===== src/rtl/encoder_8_3_seq.sv =====
// Sequential priority encoder: latches request strobes into a pending
// vector and drains them one code per cycle over a valid/ready handshake.
module encoder_8_3_seq #(
  parameter int IN_W      = 8,
  parameter int OUT_W     = 3,
  parameter int PRIO_HIGH = 1
) (
  input  logic             clka,
  input  logic             rst,
  input  logic             E,
  input  logic [IN_W-1:0]  In,
  input  logic             Rdy,
  output logic [OUT_W-1:0] Out,
  output logic             V,
  output logic [IN_W-1:0]  Pend,
  output logic             Ovf
);

  typedef enum logic {IDLE, HOLD} state_t;

  state_t           state, state_next;
  logic [IN_W-1:0]  arr, elig, held, load_mask;
  logic [OUT_W-1:0] sel, out_next;
  logic             load, v_next, any;

  assign arr = E ? In : '0;
  assign any = |elig;

  always_comb begin
    held = '0;
    if (V) held[Out] = 1'b1;
  end

  // A request re-arriving on a transfer cycle must not be reissued at once
  always_comb begin
    elig = Pend;
    if (state == HOLD) elig = Pend & ~arr;
  end

  always_comb begin
    sel = '0;
    if (PRIO_HIGH != 0) begin
      for (int i = 0; i < IN_W; i++)
        if (elig[i]) sel = OUT_W'(i);
    end else begin
      for (int i = IN_W-1; i >= 0; i--)
        if (elig[i]) sel = OUT_W'(i);
    end
  end

  always_ff @(posedge clka) begin
    if (rst) state <= IDLE;
    else     state <= state_next;
  end

  always_comb begin
    state_next = state;
    unique case (state)
      IDLE: if (any) state_next = HOLD;
      HOLD: if (Rdy && !any) state_next = IDLE;
      default: state_next = IDLE;
    endcase
  end

  always_comb begin
    load   = 1'b0;
    v_next = V;
    unique case (state)
      IDLE: begin
        load   = any;
        v_next = any;
      end
      HOLD: begin
        load = Rdy && any;
        if (Rdy) v_next = any;
      end
      default: v_next = 1'b0;
    endcase
    out_next  = load ? sel : Out;
    load_mask = '0;
    if (load) load_mask[sel] = 1'b1;
  end

  always_ff @(posedge clka) begin
    if (rst) begin
      Pend <= '0;
      Out  <= '0;
      V    <= 1'b0;
      Ovf  <= 1'b0;
    end else begin
      Pend <= (Pend & ~load_mask) | arr;
      Out  <= out_next;
      V    <= v_next;
      Ovf  <= |(arr & (Pend | held));
    end
  end

endmodule


===== config.mk =====
export PLATFORM = asap7
export DESIGN_NAME = encoder_8_3_seq
export DESIGN_NICKNAME = d
export VERILOG_FILES = /design/src/rtl/encoder_8_3_seq.sv
export SDC_FILE = /design/constraint.sdc
export NUM_CORES = 1
export LEC_CHECK = 0
export BUFFER_PORTS_ARGS = -buffer_cell BUFx2_ASAP7_75t_R
export CORE_MARGIN = 0.5
export CORE_UTILIZATION = 48
export CORNER = WC
export DETAILED_ROUTE_END_ITERATION = 12
export PLACE_DENSITY = 0.72
export SETUP_SLACK_MARGIN = 2.0
export SYNTH_ARGS = -nofsm -noshare
export SYNTH_HDL_FRONTEND = slang
export SYNTH_SLANG_ARGS = --single-unit
export TNS_END_PERCENT = 1

===== constraint.sdc =====
# times in ps, capacitances in fF
create_clock -name clka -period 435 [get_ports clka]
set_input_delay 43.5 -clock clka [delete_from_list [all_inputs] [get_ports clka]]
set_output_delay 43.5 -clock clka [all_outputs]
set_load 0.5 [all_outputs]

After elaboration in Yosys (flattened, before gate mapping)
Cells that the tools add are included.

word-level totals
  register bits = 14
  input port bits = 12

operators by class
  magnitude comparators = 4
  equal/unequal tests = 1
  mux-type cells = 21
  bitwise operators = 8
  reduce and logical (&&, ||, !) cells = 7

operator list
  operator              number
  $mux W8               4
  $and A8 B8 Y8         3
  $not A8 Y8            2
  $or A8 B8 Y8          2
  $reduce_or A8 Y1      2
  $mux W3               5
  $lt A3 B4 Y1 const B  2
  $demux W1 S3          2
  $ge A3 B1 Y1 const B  2
  $mux W1               6
  $pmux W1 S2           3
  $logic_and A1 B1 Y1   4
  $mux W2               1
  $ne A2 B2 Y1 const B  1
  $logic_not A1 Y1      1
  $not A1 Y1            1

Logic depth before layout (Yosys ltp)
Gate-level depths: netlist of run 1.

  depth in word-level cells = 19
  gate-level depth with buffers = 7
  gate-level depth less buffers = 5

Least setup slack after synthesis of run 1
OpenSTA, ideal clock, no wires.

  path type = register -> register
  from = register state
  to = register Pend[7]
  arrival = 337.2 ps
  required time = 407.7 ps
  setup slack = 70.5 ps
  cell stages (with the launch flop) = 8
  path buffers = 2
  period minus slack after synthesis = 364.5 ps
  cell sequence = DFFHQNx1 -> BUFx12f -> INVx8 -> AO22x1 -> AND4x2 -> AO21x1 -> AO32x1 -> BUFx3

between the ends
  word-level cells in the longest chain between the ends = 16
  elaborated cells between the ends (all ways) = 21
  classes of those cells = order compare: 2; mux: 12; bitwise: 4; reduce/logical: 3

RTL lines
  what                                                                       RTL line  source
  from (decl)                                                                21        state_t state, state_next;
  from (signal assigned)                                                     53        else state <= state_next;
  $mux W8                                                                    37        if (state == HOLD) elig = Pend & ~arr;
  $mux W1                                                                    44        if (elig[i]) sel = OUT_W'(i);
  $mux W2                                                                    44
  $mux W3 (5 in a row)                                                       44
  $lt A3 B4 Y1 (not written as such) / $ge A3 B1 Y1 (equally long branches)  81        if (load) load_mask[sel] = 1'b1;
  $logic_and A1 B1 Y1 (not written as such)                                  81
  $mux W1 (not written as such)                                              81
  $demux W1 S3                                                               81
  $mux W8 *                                                                  81
  $not A8 Y8 *                                                               91        Pend <= (Pend & ~load_mask) | arr;
  $and A8 B8 Y8 *                                                            91
  $or A8 B8 Y8 *                                                             91
  to (signal assigned)                                                       91
  to (decl)                                                                  15        output logic [IN_W-1:0] Pend,

Every way passes the cells marked *; elsewhere a longest branch is shown, timed or not.
A chain may end at the register's enable or synchronous reset.

Final worst setup path of run 1
  from = register state
  to = register Pend[0]

Same word-level chain as after synthesis.

==> flow_summary.yaml, run 1 <==
detailed_routing:
  vias: 1363
  vias_per_cell: 6.82
  drt_iter0_markers: 39
  firstDrtPassIters: 2
  drc_errors: 0
  antenna_left: 0
  routed_wirelength_um: 349
  wl_per_cell_um: 1.75
timing:
  setup_tns_ps: 0
  setup-violations-final: 0
  holdWs_ps: 11.4
  fin_crit_sh: 0.947
  rsz0062_at_grt: "no"
  worst_slew_pin_slew_ps: 132
  clock-skew-final_ps: 4.54
  post-route-min-period_ps: 412
  timing.fmax_mhz: 2430
  finalMaxSlewViolations: 0
  relSlewSlack: 0.587
  finalHoldViolCount: 0
critical_path:
  cp-start-kind: "flop"
  path_delay_family: "simple AND/OR/NAND/NOR gates"
  crit_slowest_cell: "DFFHQNx1"
  crit_type: "reg -> reg"
  critical_path_required_ps: 497
  critPathMaxFanout: 5
  cp.arrival_ps: 474
  end_kind: "flop"
  cp_common_cell: "OR4x1"
  worst-path-buf-inv: 1
  worstRegToRegCells: 5
  worstPathCellList: "BUFx2 -> OA31x2 -> OR4x1 -> OR4x1 -> OA21x2"
  crit_cells: 5
  critical-path-max-stage-delay_ps: 126
global_route:
  grt_max_degree: 16
  grt_pass1_vias: 1285
  grtUsageTotal: 0.0942
  grt_pass1_wl_um: 576
  gr-total-overflow: 0
yosys:
  avgSynthCellArea_um2: 0.125
  synth_seq_cells: 14
  synth_cells: 136
  synth_top_flop_cell: "DFFHQNx1"
  syn-num-nets: 148
  synth_top_area_share: 0.240
  synthArstFlopShare: 0
  yosysWarnings: 1
  syn_area_um2: 17.0
  ys_seq_area_frac: 0.240
  yosys-top-cells-area: "DFFHQNx1, OA21x2, AO21x1"
  post-synth-top-area-cell: "DFFHQNx1"
  synth_cell_types: 34
cells_and_area:
  drive_above_1_share: 0.481
  fillCellCount: 184
  finalNonFillerCells: 200
  postLayoutCellArea_um2: 19.6
  most-common-layout-cells: "BUFx2, INVx1, DFFHQNx1, AO21x1, OA21x2"
  diodes: 0
  syn2layout_area_growth_pct: 15.1
  num-nets-final: 171
  final_common_cell: "BUFx2"
status:
  status: "complete, no violations"
floorplanning:
  rows: 21
  die_area_um2: 48.4
  initial_core_util: 0.511
  io_pins: 25
  die_w_um: 6.96
  die_h_um: 6.96
  coreArea_um2: 33.4
power_and_ir_drop:
  vdd_drop_max_uv: 3260
  p_leak_nw: 219
  power_density_nw_per_um2: 4960
clock_tree:
  cts_resized: 0
  cts_post_setup_buffers_inserted: 0
  clkTransAtPathRegs_ps: 42
  cts_sinks: 14
  cts-root-buf: "BUFx2"
  cts_tree: "built"
  clkLatencyLatePin_ps: 63
  cts_buffer_depth: 2
  cts_buffers: 3
  htree_num_levels: 1
  holdBufCountCts: 0
hold_path:
  hold_class: "in -> reg"
  hold_depth: 2
placement:
  placed_cell_area_um2: 19.3
  gp_congestion: 0.477
  hpwl_um: 279
  port_buffers: 24
  dp_cells: 196
flow_run:
  cap_viol_max_count: 0
## logic make-up (layout without fill, tap and decap cells)
group	after synthesis	count (layout)	share of synthesized area
DFF	14	14	0.240
and+or+nand+nor	40	40	0.228
buffers and inverters	29	51	0.115
AOI/OAI and AO/OA	53	53	0.417
## final cells by class
type | count | area (um2) | area share
multi-input cells | 93 | 11.0 | 0.560
flip-flops and latches | 14 | 4.08 | 0.208
repair buffers | 25 | 1.82 | 0.0929
well taps | 42 | 1.22 | 0.0624
inverters | 22 | 1.17 | 0.0594
clock buffers | 4 | 0.335 | 0.0171
## power by group
part,switching (mW),leakage [nW],internal [mW],total [mW]
registers,0.00511,39.5,0.0344,0.0396
clock network,0.0101,4.71,0.00877,0.0189
logic,0.0191,174,0.0196,0.0389
total,0.0344,219,0.0628,0.0974
## metrics by stage
stage	power [mW]	util	setup WS, ps
floorplan	0.0725	-	70.5
global placement	0.0792	0.578	34.5
detailed placement	0.0794	0.578	30.4
CTS	0.0972	0.588	22.5
global route	0.101	0.588	15.1
finish	0.0974	0.588	22.9
## final timing paths
path,start,end,slack [ps]
setup / recovery,state,Pend[0],23
hold / removal,rst,Out[1],11
setup reg to reg,state,Pend[0],23
hold reg to reg,V,V,118
## state kept, by name, indices dropped and copies added, names as in the netlist
| register | flops |
|---|---|
| Ovf | 1 |
| Out | 3 |
| state | 1 |
| V | 1 |
| Pend | 8 |
## synthesized netlist by cell type (3+ instances only)
library cell and count:
INVx1 16, OA31x2 4, AOI211x1 4, OA21x2 13, OR3x1 4, DFFHQNx1 14, OR4x1 10, AND2x2 8
AND4x1 4, AO31x2 4, NOR2x1 4, BUFx2 3, INVx2 4, AND3x1 3, AO21x1 13
## layer usage
layer / vias up / track usage / wire [um]
M4: 18 / 0.0266 / 32
M3: 80 / 0.186 / 167
M7: - / 0 / 0
M5: 0 / 0.0189 / 7
M2: 724 / 0.227 / 142
M1: 541 / - / -
M6: 0 / 0 / 0
(Power assumes the default switching activity.)
==> run 2, diff against run 1 <==
--- a/config.mk
+++ b/config.mk
@@ -9,6 +9,7 @@
 export CORE_MARGIN = 0.5
 export CORE_UTILIZATION = 48
 export CORNER = WC
+export CTS_BUF_LIST = BUFx4_ASAP7_75t_R BUFx8_ASAP7_75t_R BUFx16f_ASAP7_75t_R
 export DETAILED_ROUTE_END_ITERATION = 12
 export PLACE_DENSITY = 0.72
 export SETUP_SLACK_MARGIN = 2.0
==> flow_summary.yaml, run 2 (synthesis gave the netlist of run 1 again) <==
status:
  status: "complete, no violations"
floorplanning:
  coreArea_um2: 33.4
  die_h_um: 6.96
  die_w_um: 6.96
  die_area_um2: 48.4
  rows: 21
  initial_core_util: 0.511
  io_pins: 25
cells_and_area:
  drive_above_1_share: 0.481
  reg_top3: "Pend x8, Out x3"
  fillCellCount: 181
  num-nets-final: 171
  seq_area_um2: 4.08
  most-common-layout-cells: "BUFx2, INVx1, DFFHQNx1, AO21x1, OA21x2"
  syn2layout_area_growth_pct: 16.0
  postLayoutCellArea_um2: 19.8
  diodes: 0
  regMostFlops: "Pend"
  final_common_cell: "BUFx2"
  largest_register_ffs: 8
  multiInputGateArea_um2: 11.0
clock_tree:
  cts_sinks: 14
  clkLatencyLatePin_ps: 71
  cts-root-buf: "BUFx4"
  holdBufCountCts: 0
  clkTransAtPathRegs_ps: 29
  cts_buffer_depth: 2
  cts_resized: 0
  cts_buffers: 3
  htree_num_levels: 1
  cts_post_setup_buffers_inserted: 0
  cts_tree: "built"
timing:
  timing.fmax_mhz: 2440
  post-route-min-period_ps: 410
  rsz0062_at_grt: "no"
  setup_tns_ps: 0
  clock-skew-final_ps: 3.25
  setup-violations-final: 0
  worst_slew_pin_slew_ps: 130
  finalHoldViolCount: 0
  relSlewSlack: 0.594
  finalMaxSlewViolations: 0
  fin_crit_sh: 0.942
global_route:
  grt_max_degree: 16
  grt_pass1_vias: 1282
  gr-total-overflow: 0
  grt_pass1_wl_um: 577
  grtUsageTotal: 0.0946
detailed_routing:
  drc_errors: 0
  firstDrtPassIters: 2
  wl_per_cell_um: 1.75
  routed_wirelength_um: 349
  antenna_left: 0
  drt_iter0_markers: 23
  vias_per_cell: 6.75
  vias: 1349
critical_path:
  cp.arrival_ps: 477
  critical_path_required_ps: 503
  crit_type: "reg -> reg"
  end_kind: "flop"
  critPathMaxFanout: 5
  cp-start-kind: "flop"
placement:
  placed_cell_area_um2: 19.3
  gp_congestion: 0.477
  hpwl_um: 279
  port_buffers: 24
power_and_ir_drop:
  p_leak_nw: 222
  vdd_drop_max_uv: 3730
  power_density_nw_per_um2: 5280
  p_total_mw: 0.104
flow_run:
  cap_viol_max_count: 0
hold_path:
  hold_class: "in -> reg"
## run 2: metal layers
| layer | part of all wire | up-vias | wire length, um | global-route usage |
|---|---|---|---|---|
| M1 | - | 541 | - | - |
| M2 | 0.42 | 716 | 145 | 0.227 |
| M3 | 0.48 | 78 | 166 | 0.186 |
| M4 | 0.086 | 14 | 30 | 0.0292 |
| M5 | 0.020 | 0 | 7 | 0.0189 |
| M6 | 0 | 0 | 0 | 0 |
| M7 | 0 | - | 0 | 0 |
## run 2: worst paths after layout
path / from / endpoint / slack, ps / cells after the start
hold reg to reg: V / V / 119 / 1
hold / removal: rst / Out[1] / 7 / 2
setup reg to reg: state / Pend[0] / 25 / 5
setup / recovery: state / Pend[0] / 25 / 5
## run 2: area by class of cell
type                    count  area share
inverters                  22      0.0590
multi-input cells          93       0.556
clock buffers               4      0.0243
flip-flops and latches     14       0.206
well taps                  42      0.0619
repair buffers             25      0.0922
## run 2: metrics by stage
| step | utilization | instances | hold slack (ps) | worst slack [ps] |
|---|---|---|---|---|
| 5_1_grt | 0.592 | 200 | 8.35 | 18.5 |
| 3_5_place_dp | 0.578 | 196 | 85.9 | 30.4 |
| 6_report | 0.592 | 200 | 7.11 | 25.4 |
| 3_3_place_gp | 0.578 | 196 | 86.2 | 34.5 |
| 2_1_floorplan | - | 136 | 50.6 | 70.5 |
| 4_1_cts | 0.592 | 200 | 6.99 | 25.8 |
## run 2: report_power, final
group | switching (mW) | internal, mW | total, mW
clock | 0.0100 | 0.0157 | 0.0257
combinational | 0.0191 | 0.0196 | 0.0388
sequential | 0.00509 | 0.0346 | 0.0397
total | 0.0342 | 0.0699 | 0.104
## run 2: worst max-delay path, stage by stage (launching register included)
cell,delay (ps)
DFFHQNx1,122
BUFx2,61
OA31x2,45
OR4x1,80
OR4x1,60
OA21x2,38
==> run 3, diff against run 2 <==
--- a/config.mk
+++ b/config.mk
@@ -5,7 +5,7 @@
 export SDC_FILE = /design/constraint.sdc
 export NUM_CORES = 1
 export LEC_CHECK = 0
-export BUFFER_PORTS_ARGS = -buffer_cell BUFx2_ASAP7_75t_R
+export BUFFER_PORTS_ARGS = -buffer_cell BUFx4_ASAP7_75t_R
 export CORE_MARGIN = 0.5
 export CORE_UTILIZATION = 48
 export CORNER = WC
==> flow_summary.yaml, run 3 (synthesis gave the netlist of run 1 again) <==
status:
  status: "complete, no violations"
critical_path:
  crit_cells: 5
  r2r-end: "Pend[1]"
  crit_slowest_cell: "DFFHQNx1"
  crit_start: "state"
  path_delay_family: "simple AND/OR/NAND/NOR gates"
  timing.reg2reg.setup_slack_ps: 25
  critical_path_required_ps: 504
  worst-path-buf-inv: 1
  worstPathCellList: "BUFx2 -> OA31x2 -> OR4x1 -> OR4x1 -> OA21x2"
  cp_common_cell: "OR4x1"
  end_kind: "flop"
  cp.arrival_ps: 478
  crit_type: "reg -> reg"
  worstReg2RegStart: "state"
  cp-start-kind: "flop"
  worstRegToRegCells: 5
  critPathMaxFanout: 5
  critical-path-max-stage-delay_ps: 121
global_route:
  grtUsageTotal: 0.0913
  grt_pass1_wl_um: 566
  gr-total-overflow: 0
  grt_pass1_vias: 1286
  grt_max_degree: 16
clock_tree:
  cts_tree: "built"
  cts_post_setup_buffers_inserted: 0
  htree_num_levels: 1
  cts_buffer_depth: 2
  holdBufCountCts: 0
  cts_buffers: 3
  cts_resized: 0
  cts-root-buf: "BUFx4"
  clkTransAtPathRegs_ps: 26
  cts_sinks: 14
  clkLatencyLatePin_ps: 71
floorplanning:
  io_pins: 25
  die_area_um2: 48.4
  initial_core_util: 0.511
  coreArea_um2: 33.4
  rows: 21
  die_h_um: 6.96
  die_w_um: 6.96
detailed_routing:
  routed_wirelength_um: 351
  firstDrtPassIters: 2
  drc_errors: 0
  antenna_left: 0
  wl_per_cell_um: 1.76
  drt_iter0_markers: 18
  vias: 1362
  vias_per_cell: 6.81
cells_and_area:
  regMostFlops: "Pend"
  diodes: 0
  drive_above_1_share: 0.481
  fillCellCount: 177
  most-common-layout-cells: "BUFx4, INVx1, DFFHQNx1, AO21x1, OA21x2"
  reg_top3: "Pend x8, Out x3"
  final_common_cell: "BUFx4"
  largest_register_ffs: 8
  multiInputGateArea_um2: 11.0
  seq_area_um2: 4.08
  num-nets-final: 172
  syn2layout_area_growth_pct: 19.5
power_and_ir_drop:
  vdd_drop_max_uv: 3160
  power_density_nw_per_um2: 4950
  p_leak_nw: 245
timing:
  clock-skew-final_ps: 3.65
  setup-violations-final: 0
  relSlewSlack: 0.652
  finalHoldViolCount: 0
  timing.fmax_mhz: 2440
  post-route-min-period_ps: 410
  rsz0062_at_grt: "no"
  setup_tns_ps: 0
  worst_slew_pin_slew_ps: 111
  holdWs_ps: 6.12
  finalMaxSlewViolations: 0
  fin_crit_sh: 0.942
placement:
  gp_congestion: 0.485
  port_buffers: 24
  hpwl_um: 275
flow_run:
  cap_viol_max_count: 0
hold_path:
  hold_path.startpoint: "rst"
  hold_depth: 2
  holdPathEnd: "Out[1]"
  hold_class: "in -> reg"
==> run 3: layer usage <==
metal,vias to the layer above,GRT usage,routed length [um]
M2,725,0.218,144
M1,542,-,-
M3,82,0.185,170
M4,13,0.0249,31
M6,0,0,0
M5,0,0.0162,5
M7,-,0,0
==> run 3: report_power, final <==
part / internal [mW] / leakage [nW] / switching, mW
Clock: 0.00973 / 4.95 / 0.00959
Sequential: 0.0346 / 39.5 / 0.00504
Combinational: 0.0223 / 200 / 0.0194
==> run 3: worst max-delay path by stage <==
stage / to / slack (ps)
after floorplan: Pend[7] / 70
after global placement: Out[0] / 32
after detailed placement: Out[0] / 29
after CTS: Pend[1] / 27
after global routing: Pend[0] / 22
final: Pend[1] / 25
==> run 3: worst reg2reg max path: cells and delay by family, from the launching register on <==
| family | cells | stage delay (ps) |
|---|---|---|
| compound gates | 2 | 83 |
| buf+inv | 1 | 61 |
| flops | 1 | 121 |
| simple gates | 2 | 143 |
==> run 3: through the flow <==
stage               setup slack (ps)  total power [mW]   util  instances  area, um2
floorplan                       70.5            0.0725      -        136       17.0
global placement                32.4            0.0821  0.601        197       20.1
detailed placement              28.9            0.0822  0.601        197       20.1
CTS                             27.4             0.101  0.610        200       20.4
global route                    22.2             0.104  0.610        200       20.4
finish                          25.4             0.101  0.610        200       20.4
==> run 3: layout make-up <==
class | count | area share
multi-input cells | 93 | 0.540
inverters | 22 | 0.0573
well taps | 42 | 0.0601
repair buffers | 26 | 0.127
clock buffers | 3 | 0.0150
flip-flops and latches | 14 | 0.200
